**src/rtl/l2_pkg.sv**
```systemverilog
// l2_pkg: shared sizes, types and helpers for the L2 request arbiter.
//
// Types:
//   tag_t       - host request tag
//   sid_t       - stream pointer index
//   slot_t      - L2 line slot within a stream
//   cnt_t       - outstanding-tag counter, one bit wider than tag_t so "full" is representable
//   tag_entry_t - per-tag ownership record {sid, slot}
package l2_pkg;

    localparam int nstreams         = 4;
    localparam int addr_width       = 64;
    localparam int cache_line       = 128;
    localparam int cache_line_width = $clog2(cache_line);
    localparam int l2_ncl           = 256;
    localparam int l2_ncl_width     = $clog2(l2_ncl);
    localparam int ntags            = 32;
    localparam int tag_width        = $clog2(ntags);
    localparam int sid_width        = $clog2(nstreams);
    localparam int cnt_width        = tag_width + 1;

    typedef logic [tag_width-1:0]    tag_t;
    typedef logic [sid_width-1:0]    sid_t;
    typedef logic [l2_ncl_width-1:0] slot_t;
    typedef logic [cnt_width-1:0]    cnt_t;

    typedef struct packed {
        sid_t  sid;
        slot_t slot;
    } tag_entry_t;

    // Line slot addressed by an EA: the line-index bits just above the byte offset.
    function automatic slot_t ea_to_slot(input logic [addr_width-1:0] ea);
        return ea[cache_line_width +: l2_ncl_width];
    endfunction

endpackage

```
**src/rtl/base_rr_arb.sv**
```systemverilog
// base_rr_arb: combinational round-robin grant.
//
// The search starts at ptr and walks ptr, ptr+1, ... modulo width; the first
// requester found wins.
//
// Ports:
//   req     in  width      request vector
//   ptr     in  ptr_width  index with highest priority this cycle
//   gnt     out width      one-hot grant (all zero when no request)
//   gnt_idx out ptr_width  index of the granted requester
//   gnt_v   out 1          some requester was granted
module base_rr_arb #(
    parameter  int width     = 4,
    localparam int ptr_width = (width > 1) ? $clog2(width) : 1
) (
    input  logic [width-1:0]     req,
    input  logic [ptr_width-1:0] ptr,
    output logic [width-1:0]     gnt,
    output logic [ptr_width-1:0] gnt_idx,
    output logic                 gnt_v
);

    int                   idx_i;
    logic [ptr_width-1:0] idx;

    always_comb begin
        gnt     = '0;
        gnt_idx = '0;
        gnt_v   = 1'b0;
        idx_i   = 0;
        idx     = '0;
        for (int i = 0; i < width; i++) begin
            idx_i = int'(ptr) + i;
            if (idx_i >= width) begin
                idx_i = idx_i - width;
            end
            idx = idx_i[ptr_width-1:0];
            if (!gnt_v && req[idx]) begin
                gnt_v      = 1'b1;
                gnt[idx]   = 1'b1;
                gnt_idx    = idx;
            end
        end
    end

endmodule

```
**src/rtl/l2_req_arb.sv**
```systemverilog
// l2_req_arb: merges cache-line requests from the L2 stream pointers onto one
// host request port, tags them from a circular ring, and retires host
// responses back to their owning stream in issue order.
//
// Handshake: a transfer happens on a port in every cycle where valid and ready
// are both high at the clock edge; a valid source holds its payload until that
// happens. i_rsp_v has no ready and is always accepted.
//
// Ports:
//   clk, reset  clock; synchronous active-high reset
//   i_req_v/r   per-stream request valid / ready (at most one ready bit high)
//   i_req_ea    per-stream EA, stream s at [s*addr_width +: addr_width]
//   o_req_*     host request valid / ready / EA / tag (registered stage)
//   i_rsp_v/tag host response, any order
//   o_wr_v/addr URAM line write strobe and {sid, slot}, one cycle after response
//   o_rsp_v     one-hot retire pulse to the owning stream, in issue order
module l2_req_arb
    import l2_pkg::*;
(
    input  logic                               clk,
    input  logic                               reset,
    input  logic [nstreams-1:0]                i_req_v,
    output logic [nstreams-1:0]                i_req_r,
    input  logic [nstreams*addr_width-1:0]     i_req_ea,
    output logic                               o_req_v,
    input  logic                               o_req_r,
    output logic [addr_width-1:0]              o_req_ea,
    output logic [tag_width-1:0]               o_req_tag,
    input  logic                               i_rsp_v,
    input  logic [tag_width-1:0]               i_rsp_tag,
    output logic                               o_wr_v,
    output logic [sid_width+l2_ncl_width-1:0]  o_wr_addr,
    output logic [nstreams-1:0]                o_rsp_v
);

    logic                    o_req_v_q,   o_req_v_d;
    logic [addr_width-1:0]   o_req_ea_q,  o_req_ea_d;
    tag_t                    o_req_tag_q, o_req_tag_d;
    logic                    o_wr_v_q,    o_wr_v_d;
    tag_entry_t              o_wr_addr_q, o_wr_addr_d;
    logic [nstreams-1:0]     o_rsp_v_q,   o_rsp_v_d;
    logic [ntags-1:0]        done_q,      done_d;
    tag_t                    head_q,      head_d;
    tag_t                    tail_q,      tail_d;
    cnt_t                    cnt_q,       cnt_d;
    sid_t                    rr_ptr_q,    rr_ptr_d;
    tag_entry_t              tbl_q [ntags];
    tag_entry_t              tbl_d [ntags];

    logic [nstreams-1:0]     gnt;
    sid_t                    gnt_idx;
    logic                    gnt_v;
    logic [addr_width-1:0]   g_ea;
    logic                    load;
    logic                    retire;
    sid_t                    head_sid;
    tag_entry_t              rsp_e;

    base_rr_arb #(.width(nstreams)) u_rr (
        .req     (i_req_v),
        .ptr     (rr_ptr_q),
        .gnt     (gnt),
        .gnt_idx (gnt_idx),
        .gnt_v   (gnt_v)
    );

    always_comb begin
        g_ea = '0;
        for (int s = 0; s < nstreams; s++) begin
            if (gnt[s]) begin
                g_ea = i_req_ea[s*addr_width +: addr_width];
            end
        end

        // Load only when the output stage is empty or draining and a tag is free.
        load     = (~o_req_v_q | o_req_r) & gnt_v & (cnt_q < cnt_t'(ntags));
        i_req_r  = load ? gnt : '0;
        // done is registered, so a response never retires in its own arrival cycle.
        retire   = (cnt_q != '0) & done_q[head_q];
        head_sid = tbl_q[head_q].sid;
        rsp_e    = tbl_q[i_rsp_tag];

        o_req_v_d   = o_req_v_q;
        o_req_ea_d  = o_req_ea_q;
        o_req_tag_d = o_req_tag_q;
        tail_d      = tail_q;
        rr_ptr_d    = rr_ptr_q;
        tbl_d       = tbl_q;
        if (load) begin
            o_req_v_d     = 1'b1;
            o_req_ea_d    = g_ea;
            o_req_tag_d   = tail_q;
            tail_d        = tail_q + tag_t'(1);
            rr_ptr_d      = (gnt_idx == sid_t'(nstreams - 1)) ? '0 : gnt_idx + sid_t'(1);
            tbl_d[tail_q] = '{sid: gnt_idx, slot: ea_to_slot(g_ea)};
        end else if (o_req_r) begin
            o_req_v_d = 1'b0;
        end

        o_wr_v_d    = i_rsp_v;
        o_wr_addr_d = rsp_e;

        o_rsp_v_d = '0;
        done_d    = done_q;
        head_d    = head_q;
        if (retire) begin
            o_rsp_v_d[head_sid] = 1'b1;
            done_d[head_q]      = 1'b0;
            head_d              = head_q + tag_t'(1);
        end
        if (i_rsp_v) begin
            done_d[i_rsp_tag] = 1'b1;
        end

        case ({load, retire})
            2'b10:   cnt_d = cnt_q + cnt_t'(1);
            2'b01:   cnt_d = cnt_q - cnt_t'(1);
            default: cnt_d = cnt_q;
        endcase
    end

    always_ff @(posedge clk) begin
        if (reset) begin
            o_req_v_q   <= 1'b0;
            o_req_ea_q  <= '0;
            o_req_tag_q <= '0;
            o_wr_v_q    <= 1'b0;
            o_wr_addr_q <= '0;
            o_rsp_v_q   <= '0;
            done_q      <= '0;
            head_q      <= '0;
            tail_q      <= '0;
            cnt_q       <= '0;
            rr_ptr_q    <= '0;
        end else begin
            o_req_v_q   <= o_req_v_d;
            o_req_ea_q  <= o_req_ea_d;
            o_req_tag_q <= o_req_tag_d;
            o_wr_v_q    <= o_wr_v_d;
            o_wr_addr_q <= o_wr_addr_d;
            o_rsp_v_q   <= o_rsp_v_d;
            done_q      <= done_d;
            head_q      <= head_d;
            tail_q      <= tail_d;
            cnt_q       <= cnt_d;
            rr_ptr_q    <= rr_ptr_d;
        end
    end

    // Ownership tables hold no meaning until written by a load, so no reset.
    always_ff @(posedge clk) begin
        tbl_q <= tbl_d;
    end

    assign o_req_v   = o_req_v_q;
    assign o_req_ea  = o_req_ea_q;
    assign o_req_tag = o_req_tag_q;
    assign o_wr_v    = o_wr_v_q;
    assign o_wr_addr = o_wr_addr_q;
    assign o_rsp_v   = o_rsp_v_q;

    // A response must name an outstanding tag that has not already answered.
    tag_t rsp_age;
    assign rsp_age = i_rsp_tag - head_q;

    a_rsp_legal : assert property (@(posedge clk) disable iff (reset)
        i_rsp_v |-> ((cnt_t'(rsp_age) < cnt_q) && !done_q[i_rsp_tag]));

endmodule

```
**config.mk**
```make
export PLATFORM = ihp-sg13g2
export DESIGN_NAME = l2_req_arb
export DESIGN_NICKNAME = d
export VERILOG_FILES = /design/src/rtl/l2_pkg.sv /design/src/rtl/base_rr_arb.sv /design/src/rtl/l2_req_arb.sv
export SDC_FILE = /design/constraint.sdc
export NUM_CORES = 1
export LEC_CHECK = 0
export BUFFER_PORTS_ARGS = -buffer_cell sg13g2_buf_4
export CAP_MARGIN = 25
export CORE_MARGIN = 30
export CORE_UTILIZATION = 55
export CTS_CLUSTER_SIZE = 7
export DETAILED_ROUTE_END_ITERATION = 10
export HOLD_SLACK_MARGIN = 0.03
export PLACE_DENSITY = 0.77
export SYNTH_ARGS = -nofsm -noshare
export SYNTH_HDL_FRONTEND = slang
export SYNTH_SLANG_ARGS = --single-unit
```
**constraint.sdc**
```tcl
create_clock -name clk -period 1.7 [get_ports clk]
set_input_delay 0.17 -clock clk [delete_from_list [all_inputs] [get_ports clk]]
set_output_delay 0.17 -clock clk [all_outputs]
set_load 0.05 [all_outputs]
```
* Word-level counts from Yosys, hierarchy flattened *
Cells that the tools add are included.

word-level totals
  register bits = 455
  bits of input ports = 269

operators by class
  add/sub/neg operators = 12
  magnitude comparators = 23
  equality and inequality tests = 3
  multiplexer cells = 60
  bitwise gates (word level) = 15
  reductions and logical operators = 18

operators with widths
  cell                 count
  $bwmux 320           1
  $mux 64              4
  $bmux 10 s5          2
  $mux 32              2
  $demux 10 s5         1
  $mux 10              5
  $and 32x32->32       1
  $not 32->32          1
  $or 32x32->32        1
  $mux 4               5
  $ge 6x6->1 const B   3
  $mux 1               18
  $mux 2               9
  $not 5->6            3
  $lt 2x3->1 const B   5
  $lt 5x6->1 const B   2
  $or 4x4->4           3
  $pmux 6 s2           1
  $logic_and 1x1->1    11
  $add 5x1->5 const B  2
  $demux 1 s2          5
  $demux 1 s5          2
  $ge 2x1->1 const B   5
  $ge 5x1->1 const B   2
  21 further kinds     37

* Depth between registers and ports, before layout *
Gate-level depths: netlist of the first run.

  word-level depth = 19
  mapped depth = 13
  gate-level depth less buffers = 7

* By module *
Synthesis of the first run repeated with hierarchy kept, for this count alone.

second synthesis, totals
  cell total of the unflattened synthesis = 2036
  area, all modules = 43167.9 um^2

by module, submodules not included
  module       times used  cells an instance  area each (um^2)  seq. area each (um^2)
  l2_req_arb   1           2005               42864.9           22289.9
  base_rr_arb  1           31                 303.0             0.0

* Worst setup path after synthesis of the first run *
Ideal clock, no wire load.

  path kind = input to register
  start point = input i_req_v[0]
  end point = register tbl_q[8] in the netlist's numbering
  arrival time = 1.393 ns
  data required time = 1.578 ns
  path slack = 0.185 ns
  cell stages on the path = 13
  path buffers = 7
  cells stage by stage = buf_8 -> or4_1 -> buf_2 -> and3_2 -> buf_8 -> and3_2 -> buf_8 -> and2_2 -> buf_8 -> nand3_1 -> buf_4 -> buf_16 -> mux2_1

on the way
  longest elaborated chain between the ends = 14
  elaborated cells on any way between the ends = 25
  those cells by class = mux: 17; bitwise: 2; reduce/logical: 6

ends and longest elaborated chain
  what                          line               source
  from (decl)                   l2_req_arb.sv:22   input logic [nstreams-1:0] i_req_v,
  $bmux 1 s2                    base_rr_arb.sv:38  if (!gnt_v && req[idx]) begin
  $mux 1 (not written as such)  base_rr_arb.sv:38
  $mux 1                        base_rr_arb.sv:38
  $logic_not 1->1               base_rr_arb.sv:38
  $logic_and 1x1->1             base_rr_arb.sv:38
  $mux 1                        base_rr_arb.sv:38
  $logic_not 1->1               base_rr_arb.sv:38
  $logic_and 1x1->1             base_rr_arb.sv:38
  $mux 1                        base_rr_arb.sv:38
  $logic_not 1->1               base_rr_arb.sv:38
  $logic_and 1x1->1             base_rr_arb.sv:38
  $mux 1                        base_rr_arb.sv:38
  $and 1x1->1 (2 in series)     l2_req_arb.sv:76   load = (~o_req_v_q | o_req_r) & gnt_v & (cnt_q < cnt_t'(ntags));
  to (signal assigned)          l2_req_arb.sv:152  tbl_q <= tbl_d;
  to (decl)                     l2_req_arb.sv:47   tag_entry_t tbl_q [ntags];

Parallel ways exist; a longest one is shown, timed or not. The select of a mux whose other input is x is not followed.
A chain may end at the register's enable or synchronous reset.

* Worst setup path in the final report of the first run *
  start point = register rr_ptr_q[1]
  end point = register o_req_ea_q[44] (netlist: o_req_ea[44])

on the way
  longest elaborated chain between the ends = 18
  elaborated cells on any way between the ends = 66
  those cells by class = add/sub: 7; order compare: 12; mux: 32; bitwise: 5; reduce/logical: 10

ends and longest elaborated chain
  what                                                                  line               source
  from (decl)                                                           l2_req_arb.sv:46   sid_t rr_ptr_q, rr_ptr_d;
  from (signal assigned)                                                l2_req_arb.sv:146  rr_ptr_q <= rr_ptr_d;
  parallel branches: the longest is 18 deep, another holds $add 2x1->3  -
  to (signal assigned)                                                  l2_req_arb.sv:137  o_req_ea_q <= o_req_ea_d;
  to (decl)                                                             l2_req_arb.sv:37   logic [addr_width-1:0] o_req_ea_q, o_req_ea_d;

Parallel ways; which one is timed is not known. The select of a mux whose other input is x is not followed.

==> results of run 1 <==
==> cells in the final DEF, fill, tap and decap left out, drive strengths merged <==
cell type / count
nand3: 26
inv: 70
nand3b: 2
tiehi: 455
a221oi: 119
mux2: 77
dfrbpq: 455
nand4: 14
a22oi: 55
a21oi: 132
nor4: 2
nor3: 13
buf: 882
and4: 1
and2: 38
o21ai: 291
dlygate4sd3: 74
nand2b: 11
mux4: 99
nor2b: 22
nand2: 290
nor2: 174
xnor2: 6
or4: 2
and3: 17
a21o: 5
or3: 3
or2: 6
==> kinds of logic (layout without fill, tap and decap cells) <==
kind of cell	count (synthesis)	after routing
AO/OA/AOI/OAI	602	602
XOR/XNOR	6	6
buffers and inverters	329	1026
flip-flops	455	455
multiplexers	176	176
other	1	455
AND/OR/NAND/NOR	621	621
==> state kept, by name (all words and copies together) (netlist names), 2 cells and up <==
register and flops:
tbl_q 320, o_req_ea 64, done_q 32, o_wr_addr 10, cnt_q 6, head_q 5
o_req_tag 5, tail_q 5, o_rsp_v 4, rr_ptr_q 2
==> final cells by class <==
cell class / count / area [um^2]
timing repair buffer: 859 / 10700
multi-input combinational: 1405 / 16500
sequential: 455 / 22300
tie: 455 / 3300
fill: 2885 / 18500
clock buffer: 97 / 4380
inverter: 70 / 388
==> where the power goes <==
part | switching (mW) | internal (mW) | total, mW
logic | 2.13 | 1.77 | 3.90
registers | 0.366 | 15.7 | 16.1
clock network | 3.60 | 8.22 | 11.8
==> repair_timing <==
item	4_1_cts	5_1_grt
hold buffers	72	2
endpoints found under the hold margin	41	2
setup buffers	20	24
setup endpoints to repair	18	179
gates resized for setup	18	67
pin swaps	4	22
==> worst max-delay path, stage by stage (launching register included) <==
cell and delay, ns:
dfrbpq_2 0.22, nand2_2 0.09, nand2_2 0.06, a221oi_1 0.09, buf_1 0.11, buf_8 0.08, buf_8 0.08, buf_4 0.08
buf_2 0.11, a221oi_1 0.15, inv_1 0.06, a221oi_1 0.25, buf_1 0.15, nor2_1 0.04
==> final timing paths <==
kind              cells past startpoint      endpoint  slack, ns        start
hold / removal                        3   o_req_ea[3]       0.06  i_req_ea[3]
setup reg to reg                     13  o_req_ea[44]     -0.002  rr_ptr_q[1]
hold reg to reg                       2     tbl_q[96]       0.28    tbl_q[96]
setup / recovery                     13  o_req_ea[44]     -0.002  rr_ptr_q[1]
==> per-layer routing <==
| metal | part of all wire | track usage | routed length [um] | up-vias |
|---|---|---|---|---|
| Metal2 | 0.48 | 0.326 | 58300 | 10100 |
| Metal4 | 0.082 | 0.0180 | 9950 | 64 |
| Metal5 | 0.0096 | 0.00384 | 1170 | - |
| Metal3 | 0.43 | 0.207 | 52300 | 1142 |
| Metal1 | - | - | - | 10100 |
==> per-stage QoR <==
step                      TNS (ns)  instance area (um^2)  power, mW  hold slack (ns)
after global routing         -1.01                 57600       32.5           0.0317
after detailed placement         0                 51400       19.6            0.277
after CTS                  -0.0121                 57200       31.5           0.0319
final                     -0.00238                 57600       31.8           0.0587
after global placement           0                 51400       19.5            0.270
after floorplan                  0                 45400       18.1            0.260
==> Yosys cell counts, types with 3 or more instances <==
cell | count | area [um^2]
buf_2 | 94 | 853
o21ai_1 | 291 | 2640
buf_16 | 5 | 227
dfrbpq_1 | 455 | 22300
mux4_1 | 99 | 3770
buf_4 | 54 | 784
a21o_1 | 4 | 50.8
nand2_1 | 288 | 2090
and2_1 | 37 | 336
or3_1 | 3 | 38.1
nor2_2 | 3 | 32.7
a221oi_1 | 119 | 1730
a22oi_1 | 55 | 597
buf_8 | 20 | 472
nor2b_1 | 22 | 200
nor3_1 | 11 | 99.8
nand4_1 | 14 | 152
buf_1 | 86 | 624
inv_1 | 68 | 370
xnor2_1 | 6 | 87.1
or2_1 | 6 | 54.4
nor2_1 | 171 | 1240
a21oi_1 | 130 | 1180
nand2b_1 | 10 | 90.7
nand3_1 | 26 | 236
and3_1 | 15 | 191
mux2_1 | 77 | 1400
==> qor.yml, run 1 <==
grt:
  grt_usage: 0.136
  antenna_found_initial: 0
  grt_overflow: 0
  grt_pass1_wl_um: 173000
  grt_max_degree: 17
  first_global_vias: 20900
final_layout:
  syn2layout_area_growth_pct: 36.9
  layout-drive-gt1-share: 0.200
  final_nets: 3597
  num_antenna_cells: 0
  finalCoreUtilization: 0.757
  finalNonFillerCells: 3341
clock_network:
  tritoncts: "built"
  clock_sinks: 455
  clk_pin_slew_worst_paths_ns: 0.02
  cts_buffers: 82
  cts_max_level: 4
  cts_root_buf: "buf_8"
  clkLatencyLatePin_ns: 0.42
  clk_path_buf_depth: 3
die:
  tapCellCount: 0
  fp.dieW_um: 337
  chipHeight_um: 337
  initial_core_util: 0.553
  coreArea_um2: 76200
  rows: 73
  ioPinCount: 358
  die_area_um2: 113000
routing:
  firstDrtPassIters: 5
  wire_per_inst_um: 36.4
  postRouteAntennaNets: 0
  via_count: 21400
  drc: 0
  vias_per_cell: 6.42
  drtIter0Drc: 1774
  drt_wl_total_um: 122000
yosys:
  synth-warning-count: 1
  synth_comb_area_leader: "compound AO/OA/AOI/OAI gates"
  seq_area_frac_synth: 0.529
  postSynthRegisterBits: 455
  syn-cell-area_um2: 42100
  synth_area_per_cell_um2: 19.2
  synth_cells: 2190
  synth_ff_type: "dfrbpq_1"
  synthXorXnorAreaFrac: 0.00207
  synth_compound_area_frac: 0.148
  synthMuxAreaShare: 0.123
  synthSimpleGateAreaFrac: 0.118
  synth.distinct_cells: 41
pwr:
  power.density_nw_per_um2: 551
  ir_worst_vdd_v: 0.0230
  power.leakage_nw: 1690
timing:
  finClkSkew_ns: 0.0104
  fmax_mhz: 587
  hold_violations: 0
  layout_min_cycle_time_ns: 1.70
  finalSetupViolCount: 1
  tightestPinTransition_ns: 0.494
  relSlewSlack: 0.803
  rsz0062_at_grt: "yes"
  period_share: 1.00
  setup_slack_ns: -0.00238
  fanout_violations: 1
  final_max_slew_viol_count: 0
placement:
  place_hpwl_um: 92700
  io_buffers: 357
  dp_slack_ns: 0.00797
  dp_cells: 3128
  place.gp.congestion: 0.721
worst_hold_path:
  hp-class: "in2reg"
setup_path:
  cp_max_fo: 8
  path_class: "reg2reg"
  cp.required_ns: 1.99
  cp-start-kind: "flop"
  worst_ep_arrival_time_ns: 1.99
  critPathCaptureType: "flop"
run:
  maxCapViolCount: 0
run_status:
  status: "finished with violations"
  violations: "max-fanout violations, negative setup slack"
Note: power is estimated with default switching activity, not from simulation.
==> run 2: changes to the inputs <==
CORE_ASPECT_RATIO = 1.5   (was default)
==> run 2 against run 1 <==
Compared with the run above:
- the run ends with max-fanout violations unresolved
- via count down 1.6%
- register-to-register slack better by 0.04 ns
- flip-flop and latch count unchanged
- clock power about the same
- die area up 0.60%
- clock skew up 0.0095 ns
- first-iteration DRC count up 5.7%
- total power down 0.37%
- critical path depth down 2
- routed wire length down 2.8%
- clock-buffer cell count unchanged
- sequential power about the same
- critical endpoint is now tbl_q[177]
- largest power group unchanged
- highest routed layer unchanged
==> qor.yml, run 2 (synthesis results as in run 1) <==
setup_path:
  r2r_cells: 11
  slowest_stage: "dlygate4sd3_1"
  worst_ep_arrival_time_ns: 1.87
  critPathCaptureType: "flop"
  timing.rr.end: "o_req_ea[28]"
  path_class: "in2reg"
  cp_common_cell: "buf_1"
  critPathLaunch: "o_req_r"
  slowest_delay_ns: 0.37
  worstSetupEndpoint: "tbl_q[177]"
  rr_startpoint: "rr_ptr_q[1]"
  cp-start-kind: "input port"
  cp_top_family: "buffers and inverters"
  cp_max_fo: 8
  crit_chain: "dlygate4sd3_1 > buf_4 > nand2b_1 > and3_2 > nand2_2 > nor2_2 > buf_1 > nand3_1 > buf_2 > buf_1 > o21ai_1"
  reg2reg_slack_ns: 0.04
  cp.required_ns: 1.88
  cp_num_buf_inv: 5
  cp.depth: 11
timing:
  whs_ns: 0.0880
  layout_min_cycle_time_ns: 1.68
  tightestPinTransition_ns: 0.509
  finClkSkew_ns: 0.0199
  hold_violations: 0
  final_max_slew_viol_count: 0
  finalSetupViolCount: 0
  fmax_mhz: 594
  relSlewSlack: 0.797
  fanout_violations: 1
  period_share: 0.990
  rsz0062_at_grt: "yes"
  setup-tns-final_ns: 0
die:
  die_area_um2: 114000
  tapCellCount: 0
  ioPinCount: 358
  fp.dieW_um: 286
  coreArea_um2: 75900
  rows: 89
  chipHeight_um: 399
  initial_core_util: 0.555
pwr:
  power.internal_mw: 25.6
  swShare: 0.191
  power.leakage_nw: 1720
  power_mw: 31.7
  p_comb_frac: 0.119
  power.share.clock: 0.374
  seqPwrFrac: 0.507
  ir_worst_vdd_v: 0.0128
  power.density_nw_per_um2: 561
  power.switching_mw: 6.03
routing:
  postRouteAntennaNets: 0
  drt_wl_total_um: 118000
  metal3_length_um: 47800
  wire_per_inst_um: 36.5
  top_layer_used: "Metal5"
  via_count: 21100
  wl_metal4_um: 10900
  wl_metal2_um: 58600
  drtIter0Drc: 1876
  vias_per_cell: 6.51
  firstDrtPassIters: 5
  drc: 0
clock_network:
  clkLatencyLatePin_ns: 0.33
  clk_pin_slew_worst_paths_ns: 0.02
  cts_root_buf: "buf_16"
  clk_path_buf_depth: 3
  tritoncts: "built"
  cts_buffers: 82
  cts_max_level: 4
  clock_sinks: 455
final_layout:
  finalNonFillerCells: 3242
  largest_register_ffs: 320
  layout-drive-gt1-share: 0.201
  syn2layout_area_growth_pct: 34.0
  fill_cells: 2997
  num_antenna_cells: 0
  regMostFlops: "tbl_q"
  regArea_um2: 22300
  final_cell_mix: "tiehi, dfrbpq_1, buf_4"
  final_area_um2: 56400
  multi_input_area_um2: 16500
  final_nets: 3498
  final_common_cell: "tiehi"
run_status:
  status: "finished with violations"
  violations: "max-fanout violations"
placement:
  dp_cells: 3101
  place_hpwl_um: 94700
  io_buffers: 357
  placed_area_um2: 51300
  place.gp.congestion: 0.739
grt:
  first_global_vias: 20100
  grt_max_degree: 17
  grt_pass1_wl_um: 167000
  antenna_found_initial: 0
  grt_overflow: 0
  grt_usage: 0.131
worst_hold_path:
  hp-class: "in2reg"
run:
  maxCapViolCount: 0
run 2: changes by cell type in the layout (fill, tap and decap cells not counted), sizes merged:
cell,delta
dlygate4sd3,-58
buf,-41
run 2: worst reg2reg max path, stage delays in order (launching register included):
cell      delay (ns)
dfrbpq_2        0.24
buf_1           0.09
o21ai_1         0.06
a221oi_1        0.19
buf_1           0.13
and2_2          0.13
buf_1           0.09
buf_8           0.09
buf_8           0.08
buf_1           0.16
a221oi_1        0.16
nor2_1          0.11
run 2: final cells by class:
cell class                      count  area share
Inverter                           70     0.00688
Timing Repair Buffer              760       0.169
Sequential cell                   455       0.395
Clock buffer                       97      0.0780
Multi-Input combinational cell   1405       0.293
Tie cell                          455      0.0585
run 2: how the worst min path moves through the flow:
| stage | startpoint | cells past startpoint | end |
|---|---|---|---|
| finish | i_req_ea[238] | 3 | o_req_ea[46] |
| global route | i_req_ea[208] | 3 | o_req_ea[16] |
| global placement | tbl_q[52] | 2 | tbl_q[52] |
| detailed placement | tbl_q[297] | 2 | tbl_q[297] |
| CTS | i_req_ea[252] | 3 | o_req_ea[60] |
| floorplan | i_rsp_v | 1 | o_wr_v |
run 2: routing by layer:
metal | global-route usage | vias to the layer above
Metal5 | 0.00333 | -
Metal2 | 0.333 | 9987
Metal3 | 0.187 | 1155
Metal4 | 0.0176 | 58
Metal1 | - | 9903
run 2: power groups by stage:
stage | logic, mW | clock network (mW) | registers (mW)
2_1_floorplan | 1.81 | 0 | 16.3
3_3_place_gp | 3.48 | 0 | 16.1
3_5_place_dp | 3.54 | 0 | 16.1
4_1_cts | 3.59 | 11.9 | 16.0
5_1_grt | 4.04 | 12.2 | 16.1
6_report | 3.77 | 11.8 | 16.0
run 2: through the flow:
stage / utilization / worst slack (ns)
finish: 0.743 / 0.0163
global placement: 0.675 / 0.0406
CTS: 0.734 / 0.00128
global route: 0.743 / -0.0334
detailed placement: 0.675 / -0.0352
floorplan: - / 0.185
run 2: what timing repair did:
item / in CTS / in global routing
hold endpoints to repair: 1 / 9
gates resized for setup: 10 / 64
hold buffers: 1 / 15
pin swaps: 4 / 18
setup buffers: 6 / 22
setup endpoints to repair: 58 / 310
cloned: 0 / 0
==> run 3: changes to the inputs <==
CAP_MARGIN = 20   (was 25)
REMOVE_ABC_BUFFERS = 1   (was default)
==> run 3 against run 2 <==
Compared with the run above:
- the run still ends with max-fanout violations unresolved
- non-clock buffer count is 23 lower
- sequential share of layout area is 0.36 points higher
- routed wire length is 0.17% higher
- register-to-register slack better by 0.02 ns
- clock power hardly changed
- largest cell class unchanged
==> qor.yml, run 3 (synthesis results as in run 1) <==
clock_network:
  clkLatencyLatePin_ns: 0.33
  clock_sinks: 455
  cts_max_level: 4
  cts_buffers: 82
  clk_path_buf_depth: 3
  cts_root_buf: "buf_16"
  clk_pin_slew_worst_paths_ns: 0.02
  tritoncts: "built"
final_layout:
  final_area_um2: 55900
  fill_cells: 3108
  final_common_cell: "tiehi"
  final_cell_mix: "tiehi, dfrbpq_1, buf_4"
  final_nets: 3475
  syn2layout_area_growth_pct: 32.8
  layout-drive-gt1-share: 0.197
  largest_register_ffs: 320
  regMostFlops: "tbl_q"
  num_antenna_cells: 0
setup_path:
  path_class: "reg2out"
  cp_top_family: "buffers and inverters"
  crit_chain: "buf_8 > inv_1 > nor3_1 > a221oi_1 > buf_2 > and2_2 > buf_8 > buf_8 > and2_1 > buf_8"
  cp_num_buf_inv: 6
  reg2reg_slack_ns: 0.06
  cp_max_fo: 8
  worst_ep_arrival_time_ns: 1.47
  slowest_delay_ns: 0.20
  cp_common_cell: "buf_8"
  slowest_stage: "dfrbpq_2"
  cp.required_ns: 1.53
  cp-start-kind: "flop"
  critPathCaptureType: "output pin"
routing:
  wire_per_inst_um: 36.8
  firstDrtPassIters: 5
  drtIter0Drc: 1531
  drt_wl_total_um: 119000
  drc: 0
  postRouteAntennaNets: 0
  via_count: 21000
  vias_per_cell: 6.51
timing:
  rsz0062_at_grt: "yes"
  finClkSkew_ns: 0.0116
  tightestPinTransition_ns: 0.527
  fmax_mhz: 610
  hold_violations: 0
  layout_min_cycle_time_ns: 1.64
  whs_ns: 0.0842
  setup_slack_ns: 0.0594
  period_share: 0.965
  finalSetupViolCount: 0
  final_max_slew_viol_count: 0
  relSlewSlack: 0.790
  fanout_violations: 1
run:
  maxCapViolCount: 0
pwr:
  power.density_nw_per_um2: 565
  power.leakage_nw: 1720
  ir_worst_vdd_v: 0.0142
  power_mw: 31.6
grt:
  antenna_found_initial: 0
  grt_max_degree: 17
  grt_overflow: 0
  first_global_vias: 20200
  grt_pass1_wl_um: 169000
  grt_usage: 0.133
die:
  fp.dieW_um: 286
  tapCellCount: 0
  rows: 89
  die_area_um2: 114000
  chipHeight_um: 399
  coreArea_um2: 75900
  initial_core_util: 0.555
  ioPinCount: 358
placement:
  placed_area_um2: 51100
  place_hpwl_um: 96600
  io_buffers: 357
  place.gp.congestion: 0.777
  dp_slack_ns: -0.0953
run_status:
  status: "finished with violations"
  violations: "max-fanout violations"
worst_hold_path:
  hp-class: "in2reg"
==> run 3: final timing paths <==
kind,start,to,cells past startpoint
worst min register to register,tbl_q[142],tbl_q[142],2
worst max register to register,rr_ptr_q[1],o_req_ea[0],11
worst max-delay path,rr_ptr_q[1],i_req_r[3],10
worst min-delay path,i_req_ea[210],o_req_ea[18],3
==> run 3: worst register-to-register path, stage delays in order (launching register included) <==
cell	delay, ns
dfrbpq_2	0.19
buf_8	0.09
and2_1	0.07
o21ai_1	0.12
a21oi_2	0.12
buf_8	0.11
buf_16	0.08
buf_2	0.08
buf_2	0.11
a221oi_1	0.34
buf_2	0.16
nor2_1	0.04
==> run 3: through the flow <==
stage	util	setup TNS, ns	instances
floorplan	-	-501.21	2385
finish	0.737	0	3219
global route	0.737	-0.0600	3219
detailed placement	0.674	-0.517	3107
global placement	0.674	-0.238	3107
CTS	0.734	0	3212
==> run 3: repair_timing <==
item                       4_1_cts  5_1_grt
resized for setup               13       30
hold endpoints to repair         5        1
pin swaps                        4       17
setup endpoints to repair       15      108
setup buffers                    5        6
hold buffers                     3        1
==> run 3: area by class of cell <==
| class | count | area, um^2 | share of cell area |
|---|---|---|---|
| clock buffer | 97 | 4400 | 0.0787 |
| inverter | 70 | 386 | 0.00691 |
| multi-input combinational | 1405 | 16500 | 0.295 |
| sequential | 455 | 22300 | 0.399 |
| tie | 455 | 3300 | 0.0591 |
| timing repair buffer | 737 | 9060 | 0.162 |
==> run 3: per-layer routing <==
| layer | share of wire | up-vias | routed length [um] | GRT usage |
|---|---|---|---|---|
| Metal5 | 0.0081 | - | 962 | 0.00385 |
| Metal4 | 0.10 | 44 | 12100 | 0.0311 |
| Metal2 | 0.51 | 10000 | 60500 | 0.342 |
| Metal3 | 0.38 | 1058 | 44900 | 0.174 |
| Metal1 | - | 9857 | - | - |
==> run 3: power breakdown <==
part | internal, mW | total [mW] | switching, mW
clock network | 8.26 | 11.8 | 3.58
logic | 1.65 | 3.72 | 2.07
registers | 15.7 | 16.0 | 0.357
